--- src/rtl/dbi_ac_encoder.sv ---
// dbi_ac_encoder: two-stage DBI-AC encoder with valid/ready handshake and saturating inversion counter
module dbi_ac_encoder #(
  parameter int LANES = 4,
  parameter int CNT_W = 16
) (
  input  logic               clk,
  input  logic               rst,
  input  logic               in_valid,
  output logic               in_ready,
  input  logic [8*LANES-1:0] in_data,
  output logic               out_valid,
  input  logic               out_ready,
  output logic [8*LANES-1:0] out_data,
  output logic [LANES-1:0]   out_dbi,
  output logic [CNT_W-1:0]   inv_count,
  input  logic               clr_count
);
  logic               a_valid, rdy_en, a_to_b;
  logic [8*LANES-1:0] a_data, enc;
  logic [LANES-1:0]   inv;
  logic [3:0]         pc, n_inv;
  logic [CNT_W:0]     sum;
  logic [CNT_W-1:0]   sat;
  assign a_to_b   = a_valid && (!out_valid || out_ready);
  // rdy_en keeps in_ready low while reset is held and until the first edge after release
  assign in_ready = rdy_en && (!a_valid || a_to_b);
  // transition vector counts the DBI line as if the lane were sent true (DBI=0)
  always_comb begin
    inv   = '0;
    n_inv = '0;
    pc    = '0;
    enc   = a_data;
    for (int k = 0; k < LANES; k++) begin
      pc = 4'(out_dbi[k]);
      for (int i = 0; i < 8; i++) pc = pc + 4'(a_data[8*k+i] ^ out_data[8*k+i]);
      inv[k]       = pc >= 4'd5;
      n_inv        = n_inv + 4'(inv[k]);
      enc[8*k +: 8] = inv[k] ? ~a_data[8*k +: 8] : a_data[8*k +: 8];
    end
  end
  assign sum = {1'b0, inv_count} + (CNT_W+1)'(n_inv);
  assign sat = sum[CNT_W] ? '1 : sum[CNT_W-1:0];
  always_ff @(posedge clk or posedge rst) begin
    if (rst) begin
      rdy_en    <= 1'b0;
      a_valid   <= 1'b0;
      a_data    <= '0;
      out_valid <= 1'b0;
      out_data  <= '0;
      out_dbi   <= '0;
      inv_count <= '0;
    end else begin
      rdy_en    <= 1'b1;
      a_valid   <= (in_valid && in_ready) || (a_valid && !a_to_b);
      if (in_valid && in_ready) a_data <= in_data;
      out_valid <= a_to_b || (out_valid && !out_ready);
      if (a_to_b) begin
        out_data <= enc;
        out_dbi  <= inv;
      end
      inv_count <= clr_count ? '0 : a_to_b ? sat : inv_count;
    end
  end
endmodule

--- config.mk ---
export PLATFORM = ihp-sg13g2
export DESIGN_NAME = dbi_ac_encoder
export DESIGN_NICKNAME = d
export VERILOG_FILES = /design/src/rtl/dbi_ac_encoder.sv
export SDC_FILE = /design/constraint.sdc
export NUM_CORES = 1
export LEC_CHECK = 0
export BUFFER_PORTS_ARGS = -buffer_cell sg13g2_buf_4
export CAP_MARGIN = 40
export CELL_PAD_IN_SITES_DETAIL_PLACEMENT = 2
export CELL_PAD_IN_SITES_GLOBAL_PLACEMENT = 2
export CORE_ASPECT_RATIO = 1.1
export CORE_UTILIZATION = 35
export DETAILED_ROUTE_END_ITERATION = 8
export PLACE_DENSITY = 0.81
export SYNTH_ARGS = -nofsm -noshare
export SYNTH_HDL_FRONTEND = slang
export SYNTH_SLANG_ARGS = --single-unit
--- constraint.sdc ---
create_clock -name clk -period 2.5 [get_ports clk]
set_clock_uncertainty 0.05 [all_clocks]
set_input_delay 0.5 -clock clk [delete_from_list [all_inputs] [get_ports clk]]
set_output_delay 0.5 -clock clk [all_outputs]
set_load 0.03 [all_outputs]
==> impl_metrics.json, run 1 <==
{
  "maxCapViolations": 0,
  "wire_per_inst_um": 31.1,
  "place.gp.congestion": 0.484,
  "fin_ws_ps": 38.4,
  "antenna_found_initial": 0,
  "avgSynthCellArea_um2": 15.9,
  "period_share_pct": 98.5,
  "layout-drive-gt1-share_pct": 20.0,
  "grt_use_metal4_pct": 0.210,
  "rsz0062_at_grt": "true",
  "seq_area_frac_synth_pct": 41.6,
  "finalNetCount": 918,
  "cp_slowest_cell": "a221oi_1",
  "slew_violations": 0,
  "io_pins": 91,
  "cts_tree": "built",
  "grt_overflow_total": 0,
  "n_tap_cell": 0,
  "io_buffers": 90,
  "synth.distinct_cells": 33,
  "numCtsBuffers": 17,
  "cts_root_buf": "buf_8",
  "use_metal3_pct": 11.1,
  "synthCells": 643,
  "die_width_um": 198,
  "fmax_mhz": 406,
  "drc": 0,
  "status": "finished, violations left",
  "hpwl_mm": 19.7,
  "core_region_area_um2": 28900,
  "finalSetupViolations": 0,
  "place_worst_setup_slack_ps": -210,
  "worst_slew_pin_slew_ps": 482,
  "hold_path.class": "register to register",
  "violations": "fanout limit",
  "ctsHoldBuffers": 0,
  "relSlewSlack_pct": 80.8,
  "rows": 47,
  "first_iter_violations": 301,
  "start_util_pct": 35.5,
  "gr-usage-metal2_pct": 23.0,
  "worst-path-max-fanout": 6,
  "postSynthNetCount": 680,
  "crit_path_start_kind": "register",
  "crit_chain": "xnor2_1, xnor2_1, xnor2_1, buf_1, nand2b_1, o21ai_1, nand3_1, a221oi_1, buf_2, nand3_1, nand4_1, buf_1, a21oi_2, buf_8, buf_2, and2_1, a221oi_1",
  "h-tree-depth": 4,
  "grt_max_degree": 17,
  "arrival_ps": 2570,
  "cp_slowest_stage_delay_ps": 220,
  "mappedNetlistArea_um2": 10300,
  "fp.dieH_um": 215,
  "cts.sinks": 87,
  "grt_pass1_wl_mm": 40.7,
  "clockBufferDepth": 2,
  "antenna_cells": 0,
  "firstDrtPassIters": 4,
  "crit_buf_inv": 5,
  "die-area_um2": 42500,
  "ys_warn_count": 1,
  "syn2layout_area_growth_pct": 32.2,
  "worstSetupPathType": "register to register",
  "grt_busiest_layer": "Metal2",
  "tns_ps": 0,
  "wl_mm": 27.6,
  "clk_pin_slew_worst_paths_ps": 30,
  "ys_seq_elements": 87,
  "crit_top_cell": "xnor2_1",
  "cp-end-kind": "register",
  "grt_pass1_vias": 5841,
  "ant_nets": 0,
  "cp_data_required_time_ps": 2610,
  "hold_ws_ps": 264,
  "track_usage_pct": 8.23,
  "hold_violations": 0,
  "drv_fanout": 1,
  "vias": 5630,
  "via_per_inst": 6.34,
  "clk_latency_ps": 300,
  "period_minus_slack_ps": 2460,
  "crit_family": "XOR/XNOR gates"
}
## registers in the layout, summed over array words and instances, names as in the netlist
signal,cells
rdy_en,1
a_valid,1
inv_count,16
out_valid,1
out_dbi,4
a_data,32
out_data,32
## cell families (layout without fill, tap and decap cells)
| kind of cell | after synthesis | count (layout) | synth area share [%] |
|---|---|---|---|
| other | 1 | 1 | 0.0708 |
| DFF | 87 | 87 | 41.6 |
| AOI/OAI and AO/OA | 134 | 134 | 13.1 |
| buffers and inverters | 42 | 287 | 3.22 |
| muxes | 35 | 35 | 6.19 |
| and+or+nand+nor | 236 | 236 | 20.6 |
| xor gates and xnor gates | 108 | 108 | 15.3 |
## worst reg2reg max path, stage delays in order (launching register included)
cell and delay (ps):
dfrbpq_1 200, xnor2_1 200, xnor2_1 170, xnor2_1 190, buf_1 110, nand2b_1 80
o21ai_1 60, nand3_1 130, a221oi_1 220, buf_2 140, nand3_1 140, nand4_1 110
buf_1 100, a21oi_2 40, buf_8 100, buf_2 90, and2_1 70, a221oi_1 120
## path summary, 6_finish.rpt
kind / from / endpoint / slack (ps) / cells after the start
max: a_data[16]$_DFFE_PP0P_ / inv_count[10]$_DFFE_PP0P_ / 40 / 17
min: out_data[19]$_DFFE_PP0P_ / out_data[19]$_DFFE_PP0P_ / 260 / 2
max reg2reg: a_data[16]$_DFFE_PP0P_ / inv_count[10]$_DFFE_PP0P_ / 40 / 17
min reg2reg: out_data[19]$_DFFE_PP0P_ / out_data[19]$_DFFE_PP0P_ / 260 / 2
max in group asynchronous: rst / a_data[19]$_DFFE_PP0P_ / 1320 / 5
min in group asynchronous: rst / a_data[0]$_DFFE_PP0P_ / 520 / 2
## routing by layer
layer | wire length (µm) | vias up
Metal1 | - | 2818
Metal2 | 16800 | 2722
Metal3 | 10300 | 90
Metal4 | 611 | 0
Metal5 | 0 | -
## synthesized netlist by cell type (all sizes together)
master | n | area (µm²)
dfrbpq | 87 | 4260
nand4 | 12 | 131
nor2 | 38 | 276
nand3b | 4 | 50.8
tiehi | 1 | 7.26
a221oi | 16 | 232
or4 | 1 | 14.5
nor3 | 24 | 218
a21oi | 38 | 350
nor4 | 5 | 65.3
and2 | 17 | 154
or2 | 2 | 18.1
and4 | 10 | 145
a21o | 7 | 88.9
and3 | 10 | 127
inv | 9 | 49.0
xnor2 | 53 | 769
a22oi | 3 | 32.5
nor2b | 4 | 36.3
nand2 | 70 | 512
xor2 | 55 | 798
o21ai | 70 | 635
nand3 | 27 | 245
buf | 33 | 281
or3 | 3 | 38.1
nand2b | 9 | 81.6
mux2 | 35 | 635
## cells in the final DEF, fill, tap and decap left out, types with 17 or more instances in the layout
master	Yosys	layout
o21ai_1	70	70
buf_4	1	93
xor2_1	55	55
inv_1	9	18
mux2_1	35	35
nand3_1	27	27
buf_1	29	129
nand2_1	69	66
buf_2	1	26
dfrbpq_1	87	76
a21oi_1	37	32
and2_1	17	17
xnor2_1	53	53
nor2_1	38	36
## what timing repair did
| item | in CTS | in global routing |
|---|---|---|
| resized for setup | 3 | 49 |
| pin swaps | 15 | 45 |
| setup buffers | 28 | 54 |
| setup endpoints to repair | 15 | 16 |
## cell type report
type | instances | area (µm²)
fillers | 1835 | 15400
inverters | 9 | 49.0
clock inverters | 9 | 49.0
repair buffers | 252 | 2620
multi-input cells | 513 | 5800
flip-flops and latches | 87 | 4280
tie cells | 1 | 7.26
clock buffers | 17 | 749
## metrics by stage
stage                     cell area, µm²  std cells  util, %
after floorplan                    10300        643        -
after global placement             11900        780     41.1
after detailed placement           11900        780     41.1
after CTS                          12900        834     44.6
after global routing               13600        888     46.9
final                              13600        888     46.9
Power of run 1 is left out: the tool's default activity adds up to more than one toggle a clock period on the data nets, which glitch-free logic cannot reach.
==> inputs of run 2 (changes only) <==
--- a/config.mk
+++ b/config.mk
@@ -10,6 +10,7 @@
 export CELL_PAD_IN_SITES_DETAIL_PLACEMENT = 2
 export CELL_PAD_IN_SITES_GLOBAL_PLACEMENT = 2
 export CORE_ASPECT_RATIO = 1.1
+export CORE_MARGIN = 25
 export CORE_UTILIZATION = 35
 export DETAILED_ROUTE_END_ITERATION = 8
 export PLACE_DENSITY = 0.81
==> impl_metrics.json, run 2 (synthesis results as in run 1) <==
{
  "worst-path-max-fanout": 8,
  "violations": "fanout limit",
  "slew_violations": 0,
  "wire_per_inst_um": 33.9,
  "place.gp.congestion": 0.497,
  "cp-end-kind": "register",
  "ctsHoldBuffers": 0,
  "reg2reg_to": "inv_count[6]$_DFFE_PP0P_",
  "clk_pin_slew_worst_paths_ps": 30,
  "via_per_inst": 6.43,
  "track_usage_pct": 7.65,
  "fin_ws_ps": 34.6,
  "grt_pass1_wl_mm": 42.6,
  "cts_root_buf": "buf_8",
  "multiInputGateArea_um2": 5770,
  "h-tree-depth": 4,
  "clk_latency_ps": 300,
  "finalNetCount": 927,
  "min_from": "inv_count[7]$_DFFE_PP0P_",
  "worstHoldPathCells": 2,
  "cts_tree": "built",
  "io_buffers": 90,
  "fmax_mhz": 406,
  "hold_violations": 0,
  "vias": 5766,
  "firstDrtPassIters": 4,
  "antenna_found_initial": 0,
  "relSlewSlack_pct": 86.7,
  "final_cell_mix": "buf_1 (136), buf_4 (90), dfrbpq_1 (75)",
  "mostFrequentLayoutCell": "buf_1",
  "metal3_wirelength_mm": 11.0,
  "wl_metal2_mm": 18.4,
  "grt_pass1_vias": 5741,
  "ant_nets": 0,
  "top_regs": "a_data (32), out_data (32), inv_count (16)",
  "crit_path_start_kind": "register",
  "seq_area_um2": 4280,
  "status": "finished, violations left",
  "period_minus_slack_ps": 2470,
  "cts.sinks": 87,
  "place_area_um2": 11900,
  "drv_fanout": 1,
  "layout-drive-gt1-share_pct": 19.6,
  "rsz0062_at_grt": "true",
  "finalSetupViolations": 0,
  "worst_slew_pin_slew_ps": 334,
  "numCtsBuffers": 17,
  "dr_wl_metal4_um": 964,
  "hpwl_mm": 20.7,
  "holdPathEnd": "inv_count[7]$_DFFE_PP0P_",
  "rows": 47,
  "cp_data_required_time_ps": 2620,
  "grt_overflow_total": 0,
  "ff2ff_setup_slack_ps": 30,
  "die-area_um2": 48900,
  "fillers": 1854,
  "clockBufferDepth": 2,
  "final_area_um2": 13600,
  "grt_max_degree": 17,
  "wl_mm": 30.4,
  "first_iter_violations": 293,
  "maxCapViolations": 0,
  "fp.dieH_um": 230,
  "drc": 0,
  "start_util_pct": 35.5,
  "hold_path.class": "register to register",
  "ff2ff_path_depth": 15,
  "syn2layout_area_growth_pct": 32.6,
  "period_share_pct": 98.6,
  "io_pins": 91,
  "placed_cells_incl_taps": 786,
  "tns_ps": 0,
  "layoutNonFillerInstCount": 897,
  "worstSetupPathType": "register to register",
  "n_tap_cell": 0,
  "die_width_um": 213,
  "place_worst_setup_slack_ps": -85.2,
  "antenna_cells": 0,
  "arrival_ps": 2590,
  "core_region_area_um2": 28900,
  "r2r-start": "a_data[24]$_DFFE_PP0P_"
}
run 2: cell count changes in the layout (fill, tap and decap cells not counted), moves of 3 or more:
cell and delta:
buf_2 +4, nor3_2 -4, buf_4 -3, nor3_1 +4
buf_1 +7
run 2: worst max-delay path, stage by stage, from the launching register on:
cell and delay [ps]:
dfrbpq_2 200, xor2_1 150, xor2_1 240, buf_2 150, xnor2_1 160, nor4_2 70
nor4_2 190, a221oi_1 140, or3_1 200, nand4_1 70, nand4_1 190, a21oi_2 140
buf_8 110, buf_8 80, and4_1 150, nor3_1 40
run 2: layout make-up:
cell class                      count  share of cell area (%)
Multi-Input combinational cell    513                    42.5
Tie cell                            1                  0.0534
Inverter                            9                   0.360
Clock buffer                       17                    5.51
Timing Repair Buffer              261                    19.7
Sequential cell                    87                    31.5
Clock inverter                      9                   0.360
run 2: metrics by stage:
stage	hold WS [ps]	utilization [%]
final	263	47.0
after global routing	222	47.0
after CTS	261	44.8
after detailed placement	251	41.2
after global placement	243	41.2
after floorplan	233	-
run 2: repair_timing:
action	in CTS	in global routing
gates resized for setup	0	47
hold endpoints to repair	0	0
endpoints found under the setup margin	15	16
pin swaps	13	52
setup buffers	29	56
run 2: how the worst max path moves through the flow:
stage,from,endpoint
after floorplan,out_data[24]$_DFFE_PP0P_,inv_count[10]$_DFFE_PP0P_
after global placement,a_data[2]$_DFFE_PP0P_,inv_count[14]$_DFFE_PP0P_
after detailed placement,out_data[0]$_DFFE_PP0P_,inv_count[14]$_DFFE_PP0P_
after CTS,a_data[24]$_DFFE_PP0P_,inv_count[6]$_DFFE_PP0P_
after global routing,out_data[6]$_DFFE_PP0P_,inv_count[10]$_DFFE_PP0P_
final,a_data[24]$_DFFE_PP0P_,inv_count[6]$_DFFE_PP0P_
run 2: per-layer routing:
layer	vias to the layer above	track usage [%]	part of all wire (%)
Metal5	-	0	0
Metal4	0	0.0909	3.2
Metal3	111	10.2	36
Metal2	2824	21.6	61
Metal1	2831	-	-
Power of run 2 is left out for the same reason.
==> inputs of run 3 (changes only) <==
--- a/config.mk
+++ b/config.mk
@@ -10,7 +10,7 @@
 export CELL_PAD_IN_SITES_DETAIL_PLACEMENT = 2
 export CELL_PAD_IN_SITES_GLOBAL_PLACEMENT = 2
 export CORE_ASPECT_RATIO = 1.1
-export CORE_MARGIN = 25
+export CORE_MARGIN = 20
 export CORE_UTILIZATION = 35
 export DETAILED_ROUTE_END_ITERATION = 8
 export PLACE_DENSITY = 0.81
==> impl_metrics.json, run 3 (synthesis results as in run 1) <==
{
  "fmax_mhz": 396,
  "grt_busiest_layer": "Metal2",
  "crit_path_start_kind": "register",
  "wire_per_inst_um": 30.6,
  "antenna_found_initial": 0,
  "grt_pass1_wl_mm": 40.4,
  "via_per_inst": 6.33,
  "drv_fanout": 1,
  "io_buffers": 90,
  "finalSetupViolations": 4,
  "core_region_area_um2": 28300,
  "ant_nets": 0,
  "ctsHoldBuffers": 0,
  "die_width_um": 203,
  "firstDrtPassIters": 4,
  "grt_overflow_total": 0,
  "die-area_um2": 44600,
  "slew_violations": 0,
  "start_util_pct": 36.2,
  "hold_path.class": "register to register",
  "maxCapViolations": 0,
  "worstSetupPathType": "register to register",
  "use_metal3_pct": 10.8,
  "wl_mm": 26.6,
  "rows": 46,
  "grt_max_degree": 17,
  "syn2layout_area_growth_pct": 29.0,
  "cts_root_buf": "buf_8",
  "period_minus_slack_ps": 2530,
  "hpwl_mm": 19.8,
  "n_tap_cell": 0,
  "tns_ps": -78.4,
  "first_iter_violations": 201,
  "rsz0062_at_grt": "true",
  "cts.sinks": 87,
  "clockBufferDepth": 2,
  "hold_violations": 0,
  "worst_slew_pin_slew_ps": 450,
  "clk_latency_ps": 300,
  "fp.dieH_um": 220,
  "mostFrequentLayoutCell": "buf_1",
  "h-tree-depth": 4,
  "numCtsBuffers": 17,
  "grt_use_metal4_pct": 0,
  "finalNetCount": 897,
  "period_share_pct": 101,
  "layout-drive-gt1-share_pct": 17.9,
  "arrival_ps": 2650,
  "cp_data_required_time_ps": 2620,
  "place.gp.congestion": 0.519,
  "track_usage_pct": 7.74,
  "vias": 5491,
  "status": "finished, violations left",
  "antenna_cells": 0,
  "clk_pin_slew_worst_paths_ps": 30,
  "relSlewSlack_pct": 82.0,
  "cp-end-kind": "register",
  "violations": "fanout limit, setup timing",
  "gr-usage-metal2_pct": 21.4,
  "grt_pass1_vias": 5777,
  "worst-path-max-fanout": 8,
  "drc": 0,
  "final_cell_mix": "buf_1 (116), buf_4 (90), dfrbpq_1 (78)",
  "fin_ws_ps": -28.2,
  "top_regs": "a_data (32), out_data (32), inv_count (16)",
  "cts_tree": "built",
  "fillers": 1829,
  "io_pins": 91
}
## run 3: metal layers
metal   up-vias  share of wire (%)  wire [µm]
Metal5        -                  0          0
Metal4        0                1.5        396
Metal3       80                 38      10100
Metal2     2645                 60      16100
Metal1     2766                  -          -
## run 3: worst paths after layout
check / start / to / slack, ps / cells after the start
max reg2reg: a_data[26]$_DFFE_PP0P_ / inv_count[2]$_DFFE_PP0P_ / -30 / 15
max in group asynchronous: rst / a_data[6]$_DFFE_PP0P_ / 1380 / 4
min reg2reg: out_data[24]$_DFFE_PP0P_ / out_data[24]$_DFFE_PP0P_ / 250 / 2
max: a_data[26]$_DFFE_PP0P_ / inv_count[2]$_DFFE_PP0P_ / -30 / 15
min in group asynchronous: rst / a_data[26]$_DFFE_PP0P_ / 420 / 2
min: out_data[24]$_DFFE_PP0P_ / out_data[24]$_DFFE_PP0P_ / 250 / 2
## run 3: timing repair
action,4_1_cts,5_1_grt
pin swaps,10,44
resized for setup,3,27
setup endpoints to repair,15,17
setup buffers,15,53
## run 3: critical path, stage by stage (launching register included)
cell and delay, ps:
dfrbpq_1 250, xor2_1 240, o21ai_1 230, buf_1 120
a21oi_1 90, nor4_1 80, nor4_2 160, a221oi_1 120
or3_1 230, nand4_1 80, nand4_1 170, a21oi_2 170
buf_2 130, buf_8 80, nor2b_2 120, a21oi_2 70
## run 3: through the flow
step / hold slack, ps / instance area, µm² / setup slack, ps / util (%) / cells
after floorplan: 233 / 10300 / -18.5 / - / 643
after global placement: 244 / 11800 / -11.8 / 41.8 / 773
after detailed placement: 249 / 11800 / -88.3 / 41.8 / 773
after CTS: 258 / 12700 / 17.1 / 45.0 / 814
after global routing: 271 / 13200 / -197 / 46.8 / 867
final: 255 / 13200 / -28.2 / 46.8 / 867
## run 3: cell type report
type,count,area [µm²],area share [%]
clock buffer,17,749,5.66
clock inverter,9,49.0,0.370
inverter,9,49.0,0.370
multi-input combinational,513,5710,43.1
sequential,87,4280,32.3
tie,1,7.26,0.0549
timing repair buffer,231,2390,18.1
Power of run 3 is left out for the same reason.
